[src/rtl/down_counter.sv]
// Down counter from a preset value to 0 under runstop/clear/ce/load control.
// Issues a one-cycle done pulse on expiry and can optionally wrap to MAX_COUNT.
module down_counter #(
  parameter int WIDTH     = 16,
  parameter int MAX_COUNT = 9999
) (
  input  logic             clk,
  input  logic             reset,
  input  logic             runstop,
  input  logic             clear,
  input  logic             ce,
  input  logic             load,
  input  logic [WIDTH-1:0] load_value,
  input  logic             wrap_en,
  output logic [WIDTH-1:0] count_out,
  output logic             zero,
  output logic             done,
  output logic             running
);

  typedef enum logic [1:0] {
    STOP = 2'd0,
    RUN  = 2'd1,
    DONE = 2'd2
  } state_t;

  localparam logic [WIDTH-1:0] MaxCount = WIDTH'(MAX_COUNT);
  localparam logic [WIDTH-1:0] One      = WIDTH'(1);

  state_t           state_q, state_d;
  logic [WIDTH-1:0] count_q, count_d;
  logic             done_q, done_d;

  always_comb begin
    state_d = state_q;
    count_d = count_q;
    done_d  = 1'b0;
    if (clear) begin
      state_d = STOP;
      count_d = '0;
    end else if (load) begin
      state_d = STOP;
      count_d = (load_value > MaxCount) ? MaxCount : load_value;
    end else begin
      unique case (state_q)
        STOP: begin
          if (runstop && (count_q != '0 || wrap_en)) state_d = RUN;
        end
        RUN: begin
          // Losing wrap_en at zero expires silently; it is checked before ce so
          // a count of 0 is never decremented without the wrap path.
          if (!runstop) begin
            state_d = STOP;
          end else if (count_q == '0 && !wrap_en) begin
            state_d = DONE;
          end else if (ce) begin
            if (count_q > One) begin
              count_d = count_q - One;
            end else if (count_q == One) begin
              count_d = '0;
              done_d  = 1'b1;
              state_d = wrap_en ? RUN : DONE;
            end else begin
              count_d = MaxCount;
            end
          end
        end
        DONE: begin
          if (!runstop) state_d = STOP;
        end
        default: begin
          state_d = STOP;
          count_d = '0;
        end
      endcase
    end
  end

  always_ff @(posedge clk or negedge reset) begin
    if (!reset) begin
      state_q <= STOP;
      count_q <= '0;
      done_q  <= 1'b0;
    end else begin
      state_q <= state_d;
      count_q <= count_d;
      done_q  <= done_d;
    end
  end

  assign count_out = count_q;
  assign zero      = (count_q == '0);
  assign done      = done_q;
  assign running   = (state_q == RUN);

endmodule

[config.mk]
export PLATFORM = ihp-sg13g2
export DESIGN_NAME = down_counter
export DESIGN_NICKNAME = d
export VERILOG_FILES = /design/src/rtl/down_counter.sv
export SDC_FILE = /design/constraint.sdc
export NUM_CORES = 1
export LEC_CHECK = 0
export ABC_AREA = 1
export BUFFER_PORTS_ARGS = -buffer_cell sg13g2_buf_2
export CORE_UTILIZATION = 40
export DETAILED_ROUTE_END_ITERATION = 8
export PLACE_DENSITY = 0.62
export SLEW_MARGIN = 40
export SYNTH_ARGS = -nofsm -noshare
export SYNTH_HDL_FRONTEND = slang
export SYNTH_SLANG_ARGS = --single-unit
[constraint.sdc]
create_clock -name clk -period 2.45 [get_ports clk]
set_input_delay 0.1225 -clock clk [delete_from_list [all_inputs] [get_ports clk]]
set_output_delay 0.1225 -clock clk [all_outputs]
set_load 0.02 [all_outputs]
# --- Word-level counts from Yosys, hierarchy flattened ---
# Cells that the tools add are included.
op_classes:
  order_cmp: 2
  reduce_logical: 10
  eq_ne: 12
  mux: 28
  addsub: 1
op_table:
  columns: ["operator", "n"]
  rows:
  - ["16-bit two-way mux", 7]
  - ["16-bit case mux with 2 select lines", 1]
  - ["2-bit two-way mux", 10]
  - ["4-bit != test, second input constant", 5]
  - ["16-bit by 1-bit == test with 1-bit output, second input constant", 1]
  - ["16-bit by 1-bit greater-than comparator with 1-bit output, second input constant", 1]
  - ["16-bit by 14-bit greater-than comparator with 1-bit output, second input constant", 1]
  - ["16-bit zero test", 1]
  - ["16-bit nonzero test", 1]
  - ["16-bit by 1-bit subtractor with 16-bit output, second input constant", 1]
  - ["14-bit two-way mux", 1]
  - ["1-bit two-way mux", 8]
  - ["6-bit by 4-bit != test with 1-bit output, second input constant", 1]
  - ["6-bit by 5-bit != test with 1-bit output, second input constant", 1]
  - ["6-bit != test, second input constant", 1]
  - ["2-bit case mux with 3 select lines", 1]
  - ["5-bit AND reduction", 1]
  - ["4-bit AND reduction", 1]
  - ["3-bit by 1-bit != test with 1-bit output, second input constant", 1]
  - ["2-bit by 1-bit == test with 1-bit output, second input constant", 1]
  - ["2-bit == test, second input constant", 1]
  - ["1-bit logical AND", 2]
  - ["2-bit zero test", 1]
  - ["2-bit OR reduction", 1]
  - ["other kinds (2)", 2]
word_totals:
  regBits: 19
  word_cells: 56

# --- Depth between registers and ports, before layout ---
# Gate-level depths: netlist of run 1.
depth:
  depth_word: 9
  depth_mapped: 11

# --- Least setup slack after synthesis of run 1 ---
# OpenSTA, ideal clock, no wires.
synth_timing:
  path_type: "register to register"
  from: "register count_q[0] (netlist: count_out[0])"
  to: "register count_q[6] (netlist: count_out[6])"
  arrival_time_ns: 1.323
  slack_ns: 1.004
  path_buffers: 1
  required_ns: 2.327
  stages_incl_launch_ff: 12
  setup_ns: 0.123
  synth_period_minus_slack_ns: 1.446
  cell_sequence: "dfrbpq_1 -> nor2_2 -> nand2_2 -> nor3_2 -> nand3_1 -> nor2b_2 -> nand3_1 -> nand2_2 -> nor2_2 -> buf_8 -> nand2_1 -> o21ai_1"
synth_lines:
  columns: ["element", "line", "text"]
  rows:
  - ["start: declaration", "31", "logic [WIDTH-1:0] count_q, count_d;"]
  - ["start signal: assignment", "86", "count_q <= count_d;"]
  - ["16-bit zero test", null, null]
  - ["via zero", "16", "output logic zero,"]
  - ["1-bit logical AND", "54", "end else if (count_q == '0 && !wrap_en) begin"]
  - ["4-bit != test (no line)", null, null]
  - ["4-bit AND reduction (no line)", null, null]
# The timed path passes the listed nets, and every way through them passes these cells. The select of a mux whose other input is x is not followed.
# A chain may end at the register's enable or synchronous reset.

# --- Worst setup path after layout of run 1 ---
layout_timing:
  from: "register count_q[0] (netlist: count_out[0])"
  to: "register count_q[3] (netlist: count_out[3])"
layout_via:
  elab_chain_cells: 9
layout_lines:
  columns: ["element"]
  rows:
  - ["parallel branches: the longest is 9 deep, another holds 16-bit by 1-bit subtractor with 16-bit output"]
# Several ways; the timed one is not identified. The select of a mux whose other input is x is not followed.

==> results of run 1 <==
-- kinds of logic (layout without fill, tap and decap cells) --
| family | count (synthesis) | in the layout | synth area share |
|---|---|---|---|
| and+or+nand+nor | 99 | 99 | 0.3373 |
| AOI/OAI and AO/OA | 41 | 41 | 0.1563 |
| buffers and inverters | 32 | 82 | 0.08861 |
| DFF | 19 | 19 | 0.3820 |
| xor gates and xnor gates | 6 | 6 | 0.03574 |
-- critical path: stages, from the launching register on --
cell and delay, ns:
dfrbpq_1 0.23, nor2_2 0.14, nand2_2 0.10, nor3_2 0.20, nand3_1 0.19, nor2b_2 0.10
nand3_1 0.13, nand2_2 0.11, inv_4 0.05, buf_1 0.12, buf_1 0.14, nor2_1 0.07
a21oi_1 0.03
-- final cells by class --
type / instances / area, µm²
fill: 398 / 3003
timing repair buffer: 46 / 408.2
sequential: 19 / 930.8
clock buffer: 5 / 72.58
inverter: 30 / 168.7
clock inverter: 1 / 5.443
multi-input combinational: 146 / 1290
-- path summary, 6_finish.rpt --
path | from | to | slack (ns) | cells after the start
min in group clk | wrap_en | state_q[1] | 0.16 | 4
hold reg to reg | count_out[15] | count_out[15] | 0.33 | 2
setup / recovery | count_out[0] | count_out[3] | 0.70 | 12
hold / removal | reset | count_out[13] | 0.13 | 1
setup reg to reg | count_out[0] | count_out[3] | 0.70 | 12
max in group asynchronous | reset | count_out[4] | 2.04 | 2
-- cells in the final DEF (no fill, tap or decap), types with 2 or more instances in the layout --
| cell | n |
|---|---|
| nand2_2 | 2 |
| nor2b_1 | 2 |
| nand4_1 | 2 |
| nor2_1 | 17 |
| buf_4 | 5 |
| a21oi_1 | 10 |
| nand3_1 | 7 |
| nand2b_1 | 7 |
| dfrbpq_1 | 19 |
| o21ai_1 | 26 |
| buf_1 | 5 |
| a22oi_1 | 5 |
| nor3_1 | 5 |
| buf_2 | 41 |
| nand2_1 | 46 |
| nor2_2 | 3 |
| xnor2_1 | 6 |
| inv_1 | 30 |
| and2_1 | 2 |
-- where the power goes --
part	switching [mW]	internal, mW
Clock	0.0769	0.0763
Combinational	0.0825	0.0527
Sequential	0.0131	0.440
Total	0.172	0.569
-- flip-flops by register name, summed over array words and instances (netlist names) --
signal / cells
count_out: 16
state_q: 2
done: 1
-- layer usage --
layer | vias to the layer above | global-route usage | part of all wire
Metal1 | 749 | - | -
Metal2 | 576 | 0.1510 | 0.54
Metal3 | 16 | 0.1027 | 0.44
Metal4 | 0 | 0 | 0.014
Metal5 | - | 0 | 0
==> flow_summary.toml, run 1 <==
[floorplanning]
num_io_pins = 42
die_y_um = 113.1
die_w_um = 113.1
initial_core_util = 0.4145
rows = 20
tap_cells = 0
coreArea_mm2 = 0.005879
dieArea_mm2 = 0.01278

[routing]
drc = 0
wirelength_mm = 5.405
drt_iter0_markers = 47
wl_per_cell_um = 21.88
via_per_inst = 5.429
route.metal3.wl_mm = 2.388
ant_nets = 0
vias = 1341
wl_metal4_um = 75
wl_metal2_mm = 2.941
dr.pass1.iters = 4

[synth]
yosysTopAreaCell = "dfrbpq_1"
syn-num-nets = 220
ys_warn_count = 1
synth.most_common_cell = "nand2_1"
synth_top_area_frac = 0.3820
synth_area_per_cell_um2 = 12.37
syn_inst = 197
synth_common_cells = "nand2_1 (46), inv_1 (29), o21ai_1 (26)"
ys_ff_latch = 19
yosysSeqAreaShare = 0.3820
synth_area_leaders = "dfrbpq_1 (38%), nand2_1 (14%), o21ai_1 (9.7%)"
ys.flop_type = "dfrbpq_1"
synth_cell_types = 24
syn_area_mm2 = 0.002437

[clocking]
numClockSinks = 19
clock_latency_ns = 0.20
htree_levels = 2
holdBufCountCts = 0
cts_made_buffers = 5
root_buffer = "buf_4"
cts_tree = "done"
cts_buffer_depth = 2
cts_resized = 0
postCtsSetupBuffers = 0
path_clk_slew_ns = 0.04

[setup_path]
startpoint_type = "register"
path_max_fanout = 7
required_ns = 2.52
critical_path_class = "register to register"
end_kind = "register"
cp.arrival_ns = 1.81

[cells_and_area]
fin_area_mm2 = 0.002876
num_antenna_cells = 0
instances_no_fill = 247
post-route-util = 0.4892
final_nets = 271
area_growth_pct = 18.02
drive_gt1_frac = 0.2227

[timing]
drv_fanout = 0
tightestPinTransition_ns = 0.3068
rsz0062_at_grt = "no"
max-slew-margin-rel = 0.8777
period_minus_slack_ns = 1.748
finalClockSkew_ns = 0.01155
hold-worst-slack_ns = 0.1309
fmaxAchievable_mhz = 572.1
setup_viol = 0
fin_setup_tns_ns = 0
final-max-slew-violation-count = 0
hold_viol = 0
fin_crit_sh = 0.7134
setup_ws_ns = 0.7021

[global_route]
grt_pass1_vias = 1427
grt.overflow.total = 0
grt_pass1_wl_mm = 8.510
grt_antenna_before_repair = 0
grt_max_degree = 9
grt_usage = 0.06208

[pwr]
vdd_drop_max_uv = 4074
power.density_mw_per_mm2 = 257.8
finalPower_mw = 0.7413
p_leak_nw = 192.5

[placed_design]
placed_area_mm2 = 0.002798
pre_cts_ws_ns = 0.7113
hpwlAfterDp_mm = 4.417
dp.cells = 241
portBuffers = 41
place_congestion = 0.4772

[outcome]
status = "finished, final reports clean"

[flow_run]
drv_cap = 0

[min_path]
min_path_type = "input port to asynchronous set/reset pin"
(Power assumes the default switching activity.)
==> inputs of run 2 (changes only) <==
- PLACE_DENSITY: 0.62 -> 0.65
- clock period: 2.45 -> 1.4 ns (I/O delays scaled with it)
==> flow_summary.toml, run 2 (synthesis results as in run 1) <==
[setup_path]
critical_path_class = "register to register"
end_kind = "register"
path_max_fanout = 7
startpoint = "count_out[8]"
r2r_start = "count_out[8]"
slowest_stage = "nor4_1"
path_cells = "nor4_1, nand3_1, nor2b_2, nand3_1, nand2_2, nor2_2, buf_1, nand2b_1, nand2_1"
crit_top_cell = "nand3_1"
cp.arrival_ns = 1.37
required_ns = 1.48
critPathMaxStageDelay_ns = 0.25
reg2regPathDepth = 9
startpoint_type = "register"

[timing]
final-max-slew-violation-count = 0
hold-worst-slack_ns = 0.1055
setup_ws_ns = 0.1093
hold_viol = 0
period_minus_slack_ns = 1.291
finalClockSkew_ns = 0.005657
rsz0062_at_grt = "no"
fin_setup_tns_ns = 0
max-slew-margin-rel = 0.8788
drv_fanout = 0
tightestPinTransition_ns = 0.3040
fin_crit_sh = 0.9219
fmaxAchievable_mhz = 774.8
setup_viol = 0

[pwr]
p_clk_frac = 0.206
share_comb_of_total_power = 0.206
finalPower_mw = 1.341
seqPwrFrac = 0.588
p_leak_nw = 183.7
vdd_drop_max_uv = 3338
power.density_mw_per_mm2 = 438.5
sw_frac_of_total = 0.2291
p_sw_mw = 0.3074
power.internal_mw = 1.034

[min_path]
hold_path_depth = 4
min_path_type = "input port to register"
hp-start = "wrap_en"

[cells_and_area]
largest_register_ffs = 16
final_nets = 288
nFillCells = 390
layout_common_cells = "nand2_1 (43), buf_2 (42), inv_1 (30), o21ai_1 (26), buf_1 (21)"
final_common_cell = "nand2_1"
fin_area_mm2 = 0.003059
instances_no_fill = 266
regArea_um2 = 938.0
area_growth_pct = 25.54
num_antenna_cells = 0
multiInputGateArea_mm2 = 0.001312
post-route-util = 0.5204
drive_gt1_frac = 0.2519

[floorplanning]
die_y_um = 113.1
num_io_pins = 42
dieArea_mm2 = 0.01278
coreArea_mm2 = 0.005879
die_w_um = 113.1
initial_core_util = 0.4145
rows = 20
tap_cells = 0

[global_route]
grt_pass1_wl_mm = 8.805
grt.overflow.total = 0
grt_antenna_before_repair = 0
grt_usage = 0.06323
grt_max_degree = 9
grt_pass1_vias = 1460

[routing]
vias = 1423
wirelength_mm = 5.723
via_per_inst = 5.350
ant_nets = 0
drc = 0
dr.pass1.iters = 4
wl_per_cell_um = 21.52
drt_iter0_markers = 65

[clocking]
clock_latency_ns = 0.19
root_buffer = "buf_4"
path_clk_slew_ns = 0.04
numClockSinks = 19
cts_made_buffers = 5
htree_levels = 2
cts_tree = "done"
cts_buffer_depth = 2
holdBufCountCts = 0

[placed_design]
placed_area_mm2 = 0.002903
dp.cells = 254
place_congestion = 0.4783
hpwlAfterDp_mm = 4.714
portBuffers = 41
pre_cts_ws_ns = 0.02946

[outcome]
status = "finished, final reports clean"

[flow_run]
drv_cap = 0
[run 2: cell types whose count changed in the layout (fill, tap and decap cells not counted), sizes merged]
cell / delta
buf: +19
[run 2: worst paths after layout]
| path | end | slack [ns] |
|---|---|---|
| max | count_out[1] | 0.11 |
| min | state_q[1] | 0.11 |
| max reg2reg | count_out[1] | 0.11 |
| min reg2reg | count_out[15] | 0.32 |
| max in group asynchronous | count_out[13] | 0.99 |
| min in group asynchronous | count_out[0] | 0.12 |
[run 2: timing repair]
| item | 4_1_cts | 5_1_grt |
|---|---|---|
| setup buffers | 0 | 4 |
| endpoints found under the setup margin | 0 | 15 |
| gates resized for setup | 0 | 8 |
[run 2: final cells by class]
| type | count | share of cell area |
|---|---|---|
| clock buffers | 7 | 0.02847 |
| multi-input cells | 146 | 0.4288 |
| flip-flops and latches | 19 | 0.3066 |
| inverters | 30 | 0.05516 |
| repair buffers | 63 | 0.1791 |
| clock inverters | 1 | 0.001779 |
[run 2: power groups by stage]
| stage | Clock (mW) | Sequential, mW | Combinational (mW) |
|---|---|---|---|
| floorplan | 0 | 0.817 | 0.139 |
| global placement | 0 | 0.797 | 0.265 |
| detailed placement | 0 | 0.798 | 0.264 |
| CTS | 0.279 | 0.789 | 0.265 |
| global route | 0.303 | 0.792 | 0.308 |
| finish | 0.276 | 0.789 | 0.277 |
[run 2: critical path: cells and delay by family, from the launching register on]
kind | cells | cell delay, ns
flops | 1 | 0.18
simple gates | 8 | 0.89
buf+inv | 1 | 0.11
[run 2: metal layers]
layer	global-route usage	wire length, µm
Metal5	0	0
Metal3	0.09899	2514
Metal2	0.1612	3114
Metal4	0	94
==> inputs of run 3 (changes only) <==
- CORE_ASPECT_RATIO: default -> 1.5
==> flow_summary.toml, run 3 (synthesis results as in run 1) <==
[outcome]
status = "finished, final reports clean"

[floorplanning]
die_w_um = 98.73
num_io_pins = 42
tap_cells = 0
rows = 24
coreArea_mm2 = 0.005748
die_y_um = 130.6
initial_core_util = 0.4239
dieArea_mm2 = 0.01289

[global_route]
grt_pass1_wl_mm = 9.093
grt_pass1_vias = 1409
grt_antenna_before_repair = 0
grt_usage = 0.06568
grt.overflow.total = 0
grt_max_degree = 9

[clocking]
cts_buffer_depth = 2
path_clk_slew_ns = 0.05
cts_tree = "done"
clock_latency_ns = 0.19
cts_made_buffers = 5
htree_levels = 2
numClockSinks = 19
root_buffer = "buf_4"

[setup_path]
startpoint_type = "register"
cp.arrival_ns = 1.37
critical_path_class = "register to register"
cp_top_family = "simple AND/OR/NAND/NOR gates"
timing.critical_path.buf_inv = 1
path_max_fanout = 6
path_cells = "nor2_2, nand2_2, nor3_2, nand3_1, nor2b_2, nand3_1, nand2_2, nor2_2, buf_4, nand2_1, o21ai_1"
reg2regPathDepth = 11
end_kind = "register"
required_ns = 1.47
slowest_stage = "dfrbpq_2"
critPathMaxStageDelay_ns = 0.20
path_depth = 11

[routing]
drc = 0
ant_nets = 0
drt_iter0_markers = 75
dr.pass1.iters = 4
via_per_inst = 5.454
wirelength_mm = 5.898
vias = 1478
wl_per_cell_um = 21.76

[pwr]
p_clk_frac = 0.210
p_leak_nw = 174.2
p_sw_mw = 0.3204
power.internal_mw = 1.038
finalPower_mw = 1.358
vdd_drop_max_uv = 3907
sw_frac_of_total = 0.2359
seqPwrFrac = 0.580
share_comb_of_total_power = 0.210
power.density_mw_per_mm2 = 436.5

[timing]
tightestPinTransition_ns = 0.2884
fin_crit_sh = 0.9234
hold-worst-slack_ns = 0.1059
drv_fanout = 0
final-max-slew-violation-count = 0
finalClockSkew_ns = 0.007093
rsz0062_at_grt = "yes"
fin_setup_tns_ns = 0
hold_viol = 0
setup_viol = 0
max-slew-margin-rel = 0.8850
fmaxAchievable_mhz = 773.5
period_minus_slack_ns = 1.293

[cells_and_area]
largest_register_ffs = 16
layout_common_cells = "nand2_1 (43), buf_2 (43), inv_1 (28), o21ai_1 (26), buf_1 (25)"
drive_gt1_frac = 0.2620
nFillCells = 365
final_nets = 293
num_antenna_cells = 0
area_growth_pct = 27.70
instances_no_fill = 271
post-route-util = 0.5414

[placed_design]
place_congestion = 0.5035
portBuffers = 41
dp.cells = 255
hpwlAfterDp_mm = 4.785

[min_path]
hold_path_depth = 4
min_path_type = "input port to register"

[flow_run]
drv_cap = 0
run 3: worst paths after layout:
| check | start | end | slack [ns] |
|---|---|---|---|
| min reg2reg | count_out[15] | count_out[15] | 0.32 |
| max in group asynchronous | reset | count_out[2] | 1.00 |
| min in group asynchronous | reset | count_out[1] | 0.12 |
| max reg2reg | count_out[3] | count_out[12] | 0.11 |
| min | wrap_en | state_q[1] | 0.11 |
| max | count_out[3] | count_out[12] | 0.11 |
run 3: power groups by stage:
stage	registers [mW]	logic, mW	clock network (mW)
5_1_grt	0.789	0.314	0.318
6_report	0.788	0.285	0.285
3_3_place_gp	0.794	0.272	0
3_5_place_dp	0.795	0.269	0
2_1_floorplan	0.817	0.139	0
4_1_cts	0.786	0.271	0.291
run 3: through the flow:
stage | worst slack [ns] | cell area (µm²)
2_1_floorplan | -0.02281 | 2444
3_3_place_gp | 0.06274 | 2916
3_5_place_dp | 0.05269 | 2916
4_1_cts | 0.03767 | 3008
5_1_grt | -0.02573 | 3112
6_report | 0.1072 | 3112
run 3: layout make-up:
cell class,instances,area (µm²),area share
clock inverters,1,5.443,0.001749
multi-input cells,146,1323,0.4251
clock buffers,7,87.09,0.02799
flip-flops and latches,19,938.0,0.3015
repair buffers,68,586.1,0.1883
inverters,30,172.4,0.05539
run 3: metal layers:
layer	wire, µm	GRT usage	share of wire	vias to the layer above
Metal1	-	-	-	805
Metal2	3504	0.1892	0.59	633
Metal3	2142	0.08399	0.36	40
Metal4	252	0	0.043	0
Metal5	0	0	0	-
run 3: worst min-delay path, stage by stage:
cell     delay, ns
buf_2         0.07
nor2_1        0.04
nand3_1       0.04
nand2_1       0.04
run 3: what timing repair did:
item	4_1_cts	5_1_grt
gates resized for setup	0	11
setup buffers	0	8
endpoints found under the setup margin	0	15
hold buffers	0	0
